**config.mk**
```make
export PLATFORM = asap7
export DESIGN_NAME = setup_param
export DESIGN_NICKNAME = d
export VERILOG_FILES = /design/src/rtl/setup_param_pkg.sv /design/src/rtl/setup_param_digitos_dec.sv /design/src/rtl/setup_param.sv
export SDC_FILE = /design/constraint.sdc
export NUM_CORES = 2
export LEC_CHECK = 0
export BUFFER_PORTS_ARGS = -buffer_cell BUFx2_ASAP7_75t_R
export CAP_MARGIN = 20
export CORE_AREA = 1.5 1.5 53 53.2
export CORNER = TC
export CTS_CLUSTER_DIAMETER = 15
export CTS_CLUSTER_SIZE = 8
export DETAILED_ROUTE_END_ITERATION = 8
export DIE_AREA = 0 0 54.5 54.7
export MAX_ROUTING_LAYER = M5
export PLACE_DENSITY_LB_ADDON = 0.05
export SLEW_MARGIN = 5
export SYNTH_ARGS = -nofsm -noshare
export SYNTH_HDL_FRONTEND = slang
export SYNTH_SLANG_ARGS = --single-unit
```
**constraint.sdc**
```tcl
# times in ps, capacitances in fF
create_clock -name clk -period 920 [get_ports clk]
set_input_delay 92 -clock clk [delete_from_list [all_inputs] [get_ports clk]]
set_output_delay 92 -clock clk [all_outputs]
set_load 5 [all_outputs]
```
**src/rtl/setup_param_pkg.sv**
```systemverilog
`default_nettype none
// ============================================================================
// Package     : Tipos
// Description : Shared lock types, digit markers, factory defaults and helpers
//               used by the setup menu and its keypad decoder.
// Revision    : 1.0 - initial release
// ============================================================================
package Tipos;

    localparam int NUM_SENHAS_MAX = 8;
    localparam int N_DIG          = 20;

    localparam logic [3:0] DIG_EMPTY = 4'hF;
    localparam logic [3:0] DIG_FIM   = 4'hB;

    // digits[0] is the most recently typed digit
    typedef struct packed {
        logic [N_DIG-1:0][3:0] digits;
    } senhaPac_t;

    typedef struct packed {
        logic [3:0] BCD5;
        logic [3:0] BCD4;
        logic [3:0] BCD3;
        logic [3:0] BCD2;
        logic [3:0] BCD1;
        logic [3:0] BCD0;
    } bcdPac_t;

    typedef struct packed {
        logic                                bip_status;
        logic [6:0]                          bip_time;
        logic [6:0]                          tranca_aut_time;
        senhaPac_t                           senha_master;
        senhaPac_t [NUM_SENHAS_MAX-1:0]      senha;
    } setupPac_t;

    typedef enum logic [3:0] {
        ST_IDLE     = 4'd0,
        ST_AUTH     = 4'd1,
        ST_HAB_BIP  = 4'd2,
        ST_T_BIP    = 4'd3,
        ST_T_TRC    = 4'd4,
        ST_S_MASTER = 4'd5,
        ST_S_USER   = 4'd6,
        ST_SAVE     = 4'd7,
        ST_ABORT    = 4'd8
    } setup_state_t;

    localparam senhaPac_t c_SENHA_VAZIA = senhaPac_t'({N_DIG{DIG_EMPTY}});
    localparam bcdPac_t   c_BCD_BLANK   = bcdPac_t'({6{DIG_EMPTY}});

    // Factory: bip on, 5 s bip, 5 s auto-lock, master 1234, no user passwords
    localparam setupPac_t c_SETUP_DEFAULT = setupPac_t'({
        1'b1,
        7'd5,
        7'd5,
        {{(N_DIG-4){DIG_EMPTY}}, 16'h1234},
        {NUM_SENHAS_MAX{c_SENHA_VAZIA}}
    });

    function automatic logic dig_is_bad(input logic [3:0] d);
        return (d >= 4'hA) && (d <= 4'hE);
    endfunction

    function automatic senhaPac_t senha_trim(input senhaPac_t s, input logic [4:0] len);
        senhaPac_t r;
        for (int i = 0; i < N_DIG; i++) begin
            r.digits[i] = (5'(i) < len) ? s.digits[i] : DIG_EMPTY;
        end
        return r;
    endfunction

    function automatic logic [6:0] clamp7(input logic [6:0] v,
                                          input logic [6:0] lo,
                                          input logic [6:0] hi);
        if (v < lo) return lo;
        if (v > hi) return hi;
        return v;
    endfunction

    function automatic logic [3:0] bcd_tens(input logic [6:0] v);
        return 4'(v / 7'd10);
    endfunction

    function automatic logic [3:0] bcd_units(input logic [6:0] v);
        return 4'(v % 7'd10);
    endfunction

endpackage
`default_nettype wire

```
**src/rtl/setup_param_digitos_dec.sv**
```systemverilog
`default_nettype none
// ============================================================================
// Module      : setup_digitos_dec
// Description : Combinational classifier for one keypad entry: skip/finish
//               keys, typed length, illegal digits and two-digit value.
// Revision    : 1.0 - initial release
// ============================================================================
module setup_digitos_dec
    import Tipos::*;
(
    input  senhaPac_t   digitos_value,
    output logic        is_skip,
    output logic        is_fim,
    output logic [4:0]  len,
    output logic        has_bad,
    output logic [6:0]  val2
);

    logic [N_DIG-1:0] w_is_empty;
    logic [N_DIG-1:0] w_is_fim;
    logic [N_DIG-1:0] w_is_bad;
    logic             w_run;
    logic [3:0]       w_d0;
    logic [3:0]       w_d1;

    for (genvar gi = 0; gi < N_DIG; gi++) begin : g_dig
        assign w_is_empty[gi] = (digitos_value.digits[gi] == DIG_EMPTY);
        assign w_is_fim[gi]   = (digitos_value.digits[gi] == DIG_FIM);
        assign w_is_bad[gi]   = dig_is_bad(digitos_value.digits[gi]);
    end

    assign is_skip = &w_is_empty;
    assign is_fim  = &w_is_fim;

    // Length stops at the first empty position; bad digits only count inside it
    always_comb begin
        len     = 5'd0;
        has_bad = 1'b0;
        w_run   = 1'b1;
        for (int i = 0; i < N_DIG; i++) begin
            if (w_run && !w_is_empty[i]) begin
                len = len + 5'd1;
                if (w_is_bad[i]) begin
                    has_bad = 1'b1;
                end
            end else begin
                w_run = 1'b0;
            end
        end
    end

    assign w_d0 = w_is_empty[0] ? 4'd0 : digitos_value.digits[0];
    assign w_d1 = w_is_empty[1] ? 4'd0 : digitos_value.digits[1];
    assign val2 = 7'(w_d1) * 7'd10 + 7'(w_d0);

endmodule
`default_nettype wire

```
**src/rtl/setup_param.sv**
```systemverilog
`default_nettype none
// ============================================================================
// Module      : setup_param
// Description : Master-protected configuration menu that edits bip, times and
//               passwords, returning the edited configuration on save.
// Revision    : 1.0 - initial release
// ============================================================================
module setup_param
    import Tipos::*;
#(
    parameter int N_SENHAS    = 4,
    parameter int MIN_DIG     = 4,
    parameter int MAX_DIG     = 12,
    parameter int T_MIN       = 5,
    parameter int T_MAX       = 60,
    parameter int MAX_TRIES   = 3,
    parameter int TIMEOUT_CYC = 30_000_000
)(
    input  logic        clk,
    input  logic        rst,
    input  logic        setup_on,
    input  setupPac_t   setup_cur,
    input  senhaPac_t   digitos_value,
    input  logic        digitos_valid,
    output logic        display_en,
    output bcdPac_t     bcd_pac,
    output setupPac_t   data_setup_new,
    output logic        data_setup_ok,
    output logic        setup_abort,
    output logic        setup_err
);

    localparam int c_TMR_W = (TIMEOUT_CYC > 2) ? $clog2(TIMEOUT_CYC) : 1;
    localparam int c_TRY_W = (MAX_TRIES > 1) ? $clog2(MAX_TRIES + 1) : 1;
    localparam int c_IDX_W = $clog2(NUM_SENHAS_MAX);

    localparam logic [c_TMR_W-1:0] c_TMR_LAST = c_TMR_W'(TIMEOUT_CYC - 1);
    localparam logic [c_TRY_W-1:0] c_TRY_LAST = c_TRY_W'(MAX_TRIES - 1);
    localparam logic [c_IDX_W-1:0] c_IDX_LAST = c_IDX_W'(N_SENHAS - 1);

    setup_state_t          r_state,  w_state_nxt;
    setupPac_t             r_work,   w_work_nxt;
    logic [c_IDX_W-1:0]    r_idx,    w_idx_nxt;
    logic [c_TRY_W-1:0]    r_tries,  w_tries_nxt;
    logic [c_TMR_W-1:0]    r_timer,  w_timer_nxt;
    logic                  r_err,    w_err_nxt;
    logic                  w_adv;

    logic                  w_is_skip;
    logic                  w_is_fim;
    logic [4:0]            w_len;
    logic                  w_has_bad;
    logic [6:0]            w_val2;

    logic [3:0]            w_d0;
    logic                  w_time_bad;
    logic [6:0]            w_time_val;
    logic                  w_pw_ok;
    senhaPac_t             w_pw_new;
    logic                  w_master_hit;
    logic [3:0]            w_user_step;

    setup_digitos_dec u_dec (
        .digitos_value (digitos_value),
        .is_skip       (w_is_skip),
        .is_fim        (w_is_fim),
        .len           (w_len),
        .has_bad       (w_has_bad),
        .val2          (w_val2)
    );

    assign w_d0         = digitos_value.digits[0];
    assign w_time_bad   = dig_is_bad(digitos_value.digits[0]) | dig_is_bad(digitos_value.digits[1]);
    assign w_time_val   = clamp7(w_val2, 7'(T_MIN), 7'(T_MAX));
    assign w_pw_ok      = (w_len >= 5'(MIN_DIG)) && (w_len <= 5'(MAX_DIG)) && !w_has_bad;
    assign w_pw_new     = senha_trim(digitos_value, w_len);
    assign w_master_hit = !w_is_skip && !w_is_fim && (digitos_value == r_work.senha_master);

    always_ff @(posedge clk) begin
        if (!rst) begin
            r_state <= ST_IDLE;
            r_work  <= c_SETUP_DEFAULT;
            r_idx   <= '0;
            r_tries <= '0;
            r_timer <= '0;
            r_err   <= 1'b0;
        end else begin
            r_state <= w_state_nxt;
            r_work  <= w_work_nxt;
            r_idx   <= w_idx_nxt;
            r_tries <= w_tries_nxt;
            r_timer <= w_timer_nxt;
            r_err   <= w_err_nxt;
        end
    end

    always_comb begin
        w_state_nxt = r_state;
        w_work_nxt  = r_work;
        w_idx_nxt   = r_idx;
        w_tries_nxt = r_tries;
        w_timer_nxt = r_timer;
        w_err_nxt   = 1'b0;
        w_adv       = 1'b0;

        case (r_state)
            ST_IDLE: begin
                if (setup_on) begin
                    w_work_nxt  = setup_cur;
                    w_tries_nxt = '0;
                    w_timer_nxt = '0;
                    w_idx_nxt   = '0;
                    w_state_nxt = ST_AUTH;
                end
            end
            ST_SAVE, ST_ABORT: begin
                w_state_nxt = ST_IDLE;
            end
            default: begin
                // A strobe always clears the timer, even on the expiry cycle
                if (digitos_valid) begin
                    w_timer_nxt = '0;
                    if (r_state == ST_AUTH) begin
                        if (w_master_hit) begin
                            w_state_nxt = ST_HAB_BIP;
                        end else begin
                            w_err_nxt = 1'b1;
                            if (r_tries == c_TRY_LAST) begin
                                w_state_nxt = ST_ABORT;
                            end else begin
                                w_tries_nxt = r_tries + 1'b1;
                            end
                        end
                    end else if (w_is_skip) begin
                        w_adv = 1'b1;
                    end else if (w_is_fim) begin
                        w_state_nxt = ST_SAVE;
                    end else begin
                        case (r_state)
                            ST_HAB_BIP: begin
                                if (w_d0 <= 4'd1) begin
                                    w_work_nxt.bip_status = w_d0[0];
                                    w_adv = 1'b1;
                                end else begin
                                    w_err_nxt = 1'b1;
                                end
                            end
                            ST_T_BIP: begin
                                if (w_time_bad) begin
                                    w_err_nxt = 1'b1;
                                end else begin
                                    w_work_nxt.bip_time = w_time_val;
                                    w_adv = 1'b1;
                                end
                            end
                            ST_T_TRC: begin
                                if (w_time_bad) begin
                                    w_err_nxt = 1'b1;
                                end else begin
                                    w_work_nxt.tranca_aut_time = w_time_val;
                                    w_adv = 1'b1;
                                end
                            end
                            ST_S_MASTER: begin
                                if (w_pw_ok) begin
                                    w_work_nxt.senha_master = w_pw_new;
                                    w_adv = 1'b1;
                                end else begin
                                    w_err_nxt = 1'b1;
                                end
                            end
                            ST_S_USER: begin
                                if (w_pw_ok) begin
                                    w_work_nxt.senha[r_idx] = w_pw_new;
                                    w_adv = 1'b1;
                                end else begin
                                    w_err_nxt = 1'b1;
                                end
                            end
                            default: ;
                        endcase
                    end
                end else if (r_timer == c_TMR_LAST) begin
                    w_state_nxt = ST_ABORT;
                end else begin
                    w_timer_nxt = r_timer + 1'b1;
                end

                if (w_adv) begin
                    case (r_state)
                        ST_HAB_BIP:  w_state_nxt = ST_T_BIP;
                        ST_T_BIP:    w_state_nxt = ST_T_TRC;
                        ST_T_TRC:    w_state_nxt = ST_S_MASTER;
                        ST_S_MASTER: begin
                            w_state_nxt = ST_S_USER;
                            w_idx_nxt   = '0;
                        end
                        ST_S_USER: begin
                            if (r_idx == c_IDX_LAST) begin
                                w_state_nxt = ST_SAVE;
                            end else begin
                                w_idx_nxt = r_idx + 1'b1;
                            end
                        end
                        default: ;
                    endcase
                end
            end
        endcase
    end

    assign w_user_step = (r_idx > c_IDX_W'(4)) ? 4'd9 : (4'd5 + 4'(r_idx));

    // Passwords never reach the display; only step number and time fields do
    always_comb begin
        bcd_pac = c_BCD_BLANK;
        case (r_state)
            ST_AUTH:     bcd_pac.BCD5 = 4'd0;
            ST_HAB_BIP: begin
                bcd_pac.BCD5 = 4'd1;
                bcd_pac.BCD0 = {3'b000, r_work.bip_status};
            end
            ST_T_BIP: begin
                bcd_pac.BCD5 = 4'd2;
                bcd_pac.BCD1 = bcd_tens(r_work.bip_time);
                bcd_pac.BCD0 = bcd_units(r_work.bip_time);
            end
            ST_T_TRC: begin
                bcd_pac.BCD5 = 4'd3;
                bcd_pac.BCD1 = bcd_tens(r_work.tranca_aut_time);
                bcd_pac.BCD0 = bcd_units(r_work.tranca_aut_time);
            end
            ST_S_MASTER: bcd_pac.BCD5 = 4'd4;
            ST_S_USER:   bcd_pac.BCD5 = w_user_step;
            default: ;
        endcase
    end

    assign display_en     = (r_state != ST_IDLE);
    assign data_setup_ok  = (r_state == ST_SAVE);
    assign setup_abort    = (r_state == ST_ABORT);
    assign setup_err      = r_err;
    assign data_setup_new = r_work;

endmodule
`default_nettype wire

```
Word level (Yosys, flattened, before mapping)
Cells that the tools add are included.
{ "classes": {"addsub": 24, "n_mul": 1, "n_div": 4, "magnitude_cmp": 68, "eq_ne": 61, "shift": 0, "muxes": 174, "n_bitwise": 4, "reduce_logical": 94} }
{ "ops": {"columns": ["operator", "count"], "rows": [
  ["$mux W735", 5],
  ["$pmux W735 S2", 1],
  ["$mux W640", 2],
  ["$bwmux W640", 1],
  ["$demux W80 S3", 1],
  ["$mux W80", 3],
  ["$eq A4 B4 Y1 const B", 41],
  ["$mux W4", 33],
  ["$add A5 B1 Y5 const B", 19],
  ["$mux W5", 19],
  ["$eq A80 B80 Y1", 1],
  ["$ge A4 B4 Y1 const B", 20],
  ["$le A4 B4 Y1 const B", 20],
  ["$mux W1", 80],
  ["$mux W25", 3],
  ["$pmux W25 S2", 1],
  ["$mux W7", 7],
  ["$logic_and A1 B1 Y1", 44],
  ["$lt A4 B5 Y1 const A", 8],
  ["$reduce_and A20 Y1", 2],
  ["$reduce_and A8 Y1", 5],
  ["$add A25 B1 Y25 const B", 1],
  ["$eq A25 B25 Y1 const B", 1],
  ["$pmux W4 S6", 1],
  ["other kinds (48)", 111]
]} }
{ "totals": {"reg_bits": 770, "latchBits": 0, "ramBits": 0, "mem_bits_ro": 0, "in_bits": 819, "word_cells": 618, "n_memories": 0} }

Logic depth before layout (Yosys ltp)
{ "logic_depth": {"word_depth": 53, "depth_mapped": 15, "depth_no_buf": 13} }

Modules after synthesis
A second synthesis with hierarchy kept.
{ "hier_totals": {"hier_cells": 5627, "area_unflattened_um2": 628.675} }
{ "modules_own_cells": {"columns": ["module", "instances", "cells_each", "area_per_inst_um2", "seq_area_each_um2"], "rows": [
  ["setup_param", 1, 5432, 609.459, 224.532],
  ["setup_digitos_dec", 1, 195, 19.216, 0.000]
]} }

Least setup slack after synthesis
No wires, ideal clock.
{ "synth_path": {"path_type": "input to register", "start": "in digitos_value[1] (netlist name)", "end": "reg r_work (netlist bit data_setup_new[722])", "setup_ps": 5.6, "arrival_time_ps": 491.1, "required_ps": 914.4, "path_slack_ps": 423.3, "path_stages": 14, "path_buffers": 2, "cell_sequence": "BUFx2 > AND3x1 > NAND2x1 > AND2x2 > FAx1 > FAx1 > BUFx2 > OR3x1 > NAND3x1 > OA21x2 > NOR3x1 > OR4x1 > OA211x2 > OR2x2"} }
{ "synth_between": {"elab_chain_len": 15} }
{ "synth_lines": {"columns": ["element", "line_no", "source"], "rows": [
  ["from (decl)", "setup_param.sv:23", "input senhaPac_t digitos_value,"],
  ["$eq A4 B4 Y1", "setup_param_digitos_dec.sv:27", "assign w_is_empty[gi] = (digitos_value.digits[gi] == DIG_EMPTY);"],
  ["$mux W4", "setup_param_digitos_dec.sv:52", "assign w_d0 = w_is_empty[0] ? 4'd0 : digitos_value.digits[0];"],
  ["$add A7 B4 Y7", "setup_param_digitos_dec.sv:54", "assign val2 = 7'(w_d1) * 7'd10 + 7'(w_d0);"],
  ["$gt A7 B6 Y1", "setup_param_pkg.sv:78", "if (v > hi) return hi;"],
  ["$mux W1 (2 in series)", "setup_param_pkg.sv:78", null],
  ["$mux W7", "setup_param_pkg.sv:79", "return v;"],
  ["$mux W7", "setup_param_pkg.sv:78", null],
  ["$mux W7", "setup_param.sv:157", "if (w_time_bad) begin"],
  ["$mux W7", "setup_param.sv:139", "case (r_state)"],
  ["$mux W735", "setup_param.sv:136", "end else if (w_is_fim) begin"],
  ["$mux W735", "setup_param.sv:134", "end else if (w_is_skip) begin"],
  ["$mux W735", "setup_param.sv:123", "if (r_state == ST_AUTH) begin"],
  ["$mux W735", "setup_param.sv:121", "if (digitos_valid) begin"],
  ["$pmux W735 S2", "setup_param.sv:106", "case (r_state)"],
  ["to (signal assigned)", "setup_param.sv:82", "r_work <= c_SETUP_DEFAULT;"],
  ["to (signal assigned)", "setup_param.sv:89", "r_work <= w_work_nxt;"],
  ["to (decl)", "setup_param.sv:42", "setupPac_t r_work, w_work_nxt;"]
]} }
Parallel ways exist; a longest one is shown, timed or not. The select of a mux whose other input is x is not followed.
A chain may end at the register's enable or synchronous reset.

==> impl_metrics.py <==
metrics = {
    "sta": {
        "fin_crit_ps": 767.9,
        "report.final.slew_viol_count": 0,
        "setup_viol": 0,
        "max-slew-margin-rel": 0.03120,
        "setup_tns_ps": 0,
        "finClkSkew_ps": 21.42,
        "hold_viol": 0,
        "tightest_slew_ps": 310.0,
        "fmax_mhz": 1302,
        "rsz0062_at_grt": "no",
        "post-route-period-util": 0.8347,
    },
    "die": {
        "die_h_um": 54.70,
        "rows": 191,
        "die_area_um2": 2981,
        "dieWidth_um": 54.50,
        "start_util": 0.2333,
        "core_area_um2": 2654,
        "pin_count": 1582,
    },
    "placed_design": {
        "placedCellCount": 7194,
        "place.gp.congestion": 0.7049,
        "port_buffers": 1569,
        "hpwlAfterDp_um": 30220,
    },
    "clocking": {
        "postCtsSetupRepairBufs": 0,
        "cts_made_buffers": 107,
        "clk_pin_slew_ps": 13,
        "cts.sinks": 770,
        "htreeDepth": 3,
        "cts_resized": 0,
        "clock_path_buffers": 3,
        "cts_tree": "built",
        "clock_tree.root_cell": "BUFx16f",
        "clock_latency_ps": 111,
    },
    "power_and_ir_drop": {
        "peakVddDrop_mv": 2.030,
        "power_leakage_nw": 753.2,
        "p_per_area_nw_per_um2": 5499,
    },
    "setup_path": {
        "worst-path-max-fanout": 17,
        "path_class": "reg -> out",
        "cp-end-kind": "output port",
        "critPathLaunchType": "register",
        "required_ps": 828,
        "worstPathArrival_ps": 676,
    },
    "synthesis": {
        "synthSimpleGateAreaFrac": 0.2270,
        "synth_xor_area_frac": 0.02020,
        "synth.distinct_cells": 40,
        "async_flop_share": 0,
        "synth_comb_area_leader": "compound AO/OA/AOI/OAI gates",
        "synth_warnings": 1,
        "syn_area_um2": 619.2,
        "yosys_register_bits": 770,
        "syn_area_per_cell_um2": 0.1141,
        "yosysSeqAreaShare": 0.3626,
        "synth_ff_type": "DFFHQNx1",
        "synth_compound_area_frac": 0.2681,
        "yosys.area_share.adder": 0.001295,
        "syn_inst": 5426,
    },
    "layout": {
        "antennaDiodeCount": 0,
        "final_cell_mix": "BUFx2, INVx1, DFFHQNx1, AO21x1, OR3x1",
        "layout_commonest_cell": "BUFx2",
        "nNetsFinal": 7572,
        "drive_gt1_frac": 0.4276,
        "area_growth_pct": 25.47,
        "fin_cells": 7346,
    },
    "drt": {
        "viasPerCell": 8.263,
        "vias": 60700,
        "drt_iter0_drc": 1256,
        "ant_nets": 0,
        "drt-pass1-iter-count": 5,
        "drc": 0,
        "wl_um": 38520,
        "wl_per_cell_um": 5.243,
    },
    "global_routing": {
        "grt.total_usage": 0.1908,
        "grt_remaining_overflow": 0,
        "grt_pass1_wl_um": 48130,
        "grt_pass1_vias": 50800,
        "grt_max_degree": 159,
    },
    "outcome": {
        "status": "finished clean",
    },
    "flow_run": {
        "drv_cap": 0,
    },
    "hold_path": {
        "hold_class": "in -> reg",
    },
}
## area by class of cell
type / instances / area [um^2]
clock buffer: 122 / 47.47
tie: 12 / 0.5249
tap: 575 / 16.77
inverter: 916 / 40.15
clock inverter: 7 / 2.843
multi-input combinational: 3288 / 319.9
sequential: 770 / 224.5
timing repair buffer: 1656 / 124.6
fill: 13520 / 1877
## synth_stat cells (all sizes together) (15+ instances only)
cell type    n  share of area
DFFHQN     770           0.36
OR3        664          0.094
AND2       270          0.038
OR5         21         0.0040
AO221       15         0.0035
OR2        143          0.020
OR4        121          0.020
INV        916          0.065
OA21       489          0.081
AND3        80          0.011
OA211      104          0.020
AND5        26         0.0049
AND4        64          0.011
AO21       767           0.11
OAI21       93          0.018
AOI21       86          0.016
NOR2        43         0.0061
XNOR2       74          0.019
AO32        70          0.013
NAND2       99          0.015
BUF        451          0.056
## state kept, by name, summed over array words and instances, names as in the netlist
name            cells
data_setup_new    735
r_timer            25
r_tries             2
setup_err           1
r_idx               3
r_state             4
## worst max-delay path, stage by stage, from the launching register on
cell and delay [ps]:
DFFHQNx1 96, INVx1 87, NAND2x1 102, AO21x1 80, XNOR2x2 53, AO21x1 20
AO221x1 30, AO221x1 30, AO21x1 25, BUFx2 31
## through the flow
| step | area (um^2) | utilization | total power (W) | worst slack [ps] | hold slack (ps) |
|---|---|---|---|---|---|
| floorplan | 619.7 | - | 0.002205 | 423.3 | 63.14 |
| global placement | 723.4 | 0.2726 | 0.002618 | 185.6 | 65.41 |
| detailed placement | 723.4 | 0.2726 | 0.002618 | 170.0 | 65.89 |
| CTS | 775.1 | 0.2921 | 0.004287 | 140.5 | 0.0001110 |
| global route | 776.9 | 0.2927 | 0.004382 | 129.2 | 11.68 |
| finish | 776.9 | 0.2927 | 0.004272 | 152.1 | 19.48 |
## kinds of logic (layout without fill, tap and decap cells)
group                      after synthesis  count (layout)
and+or+nand+nor                       1544            1544
buffers and inverters                 1367            2701
other                                    1              12
AOI/OAI and AO/OA                     1661            1661
DFF                                    770             770
adders and majority gates                5               5
xor gates and xnor gates                78              78
## metal layers
| layer | share of wire | vias up | GRT usage | routed length (um) |
|---|---|---|---|---|
| M1 | - | 20810 | - | - |
| M5 | 0.068 | 0 | 0.05631 | 2613 |
| M4 | 0.13 | 1194 | 0.08789 | 4941 |
| M2 | 0.38 | 34340 | 0.3081 | 14480 |
| M7 | 0 | - | - | 0 |
| M6 | 0 | 0 | - | 0 |
| M3 | 0.43 | 4363 | 0.2719 | 16480 |
## report_power, final
| part | internal [W] | total [W] | switching (W) |
|---|---|---|---|
| sequential | 0.00120 | 0.00125 | 0.0000517 |
| combinational | 0.000500 | 0.00134 | 0.000839 |
| clock | 0.00117 | 0.00168 | 0.000508 |
| total | 0.00287 | 0.00427 | 0.00140 |
## final timing paths
kind / cells after the start / from / slack (ps) / end
max: 9 / r_state[2] / 152 / bcd_pac[1]
min: 3 / setup_cur[185] / 19 / data_setup_new[185]
max reg2reg: 10 / r_state[3] / 239 / data_setup_new[384]
min reg2reg: 2 / data_setup_new[734] / 67 / data_setup_new[734]
## what timing repair did
action	4_1_cts	5_1_grt
setup endpoints to repair	0	0
hold endpoints to repair	16	0
hold buffers	19	0
(Power assumes the default switching activity.)
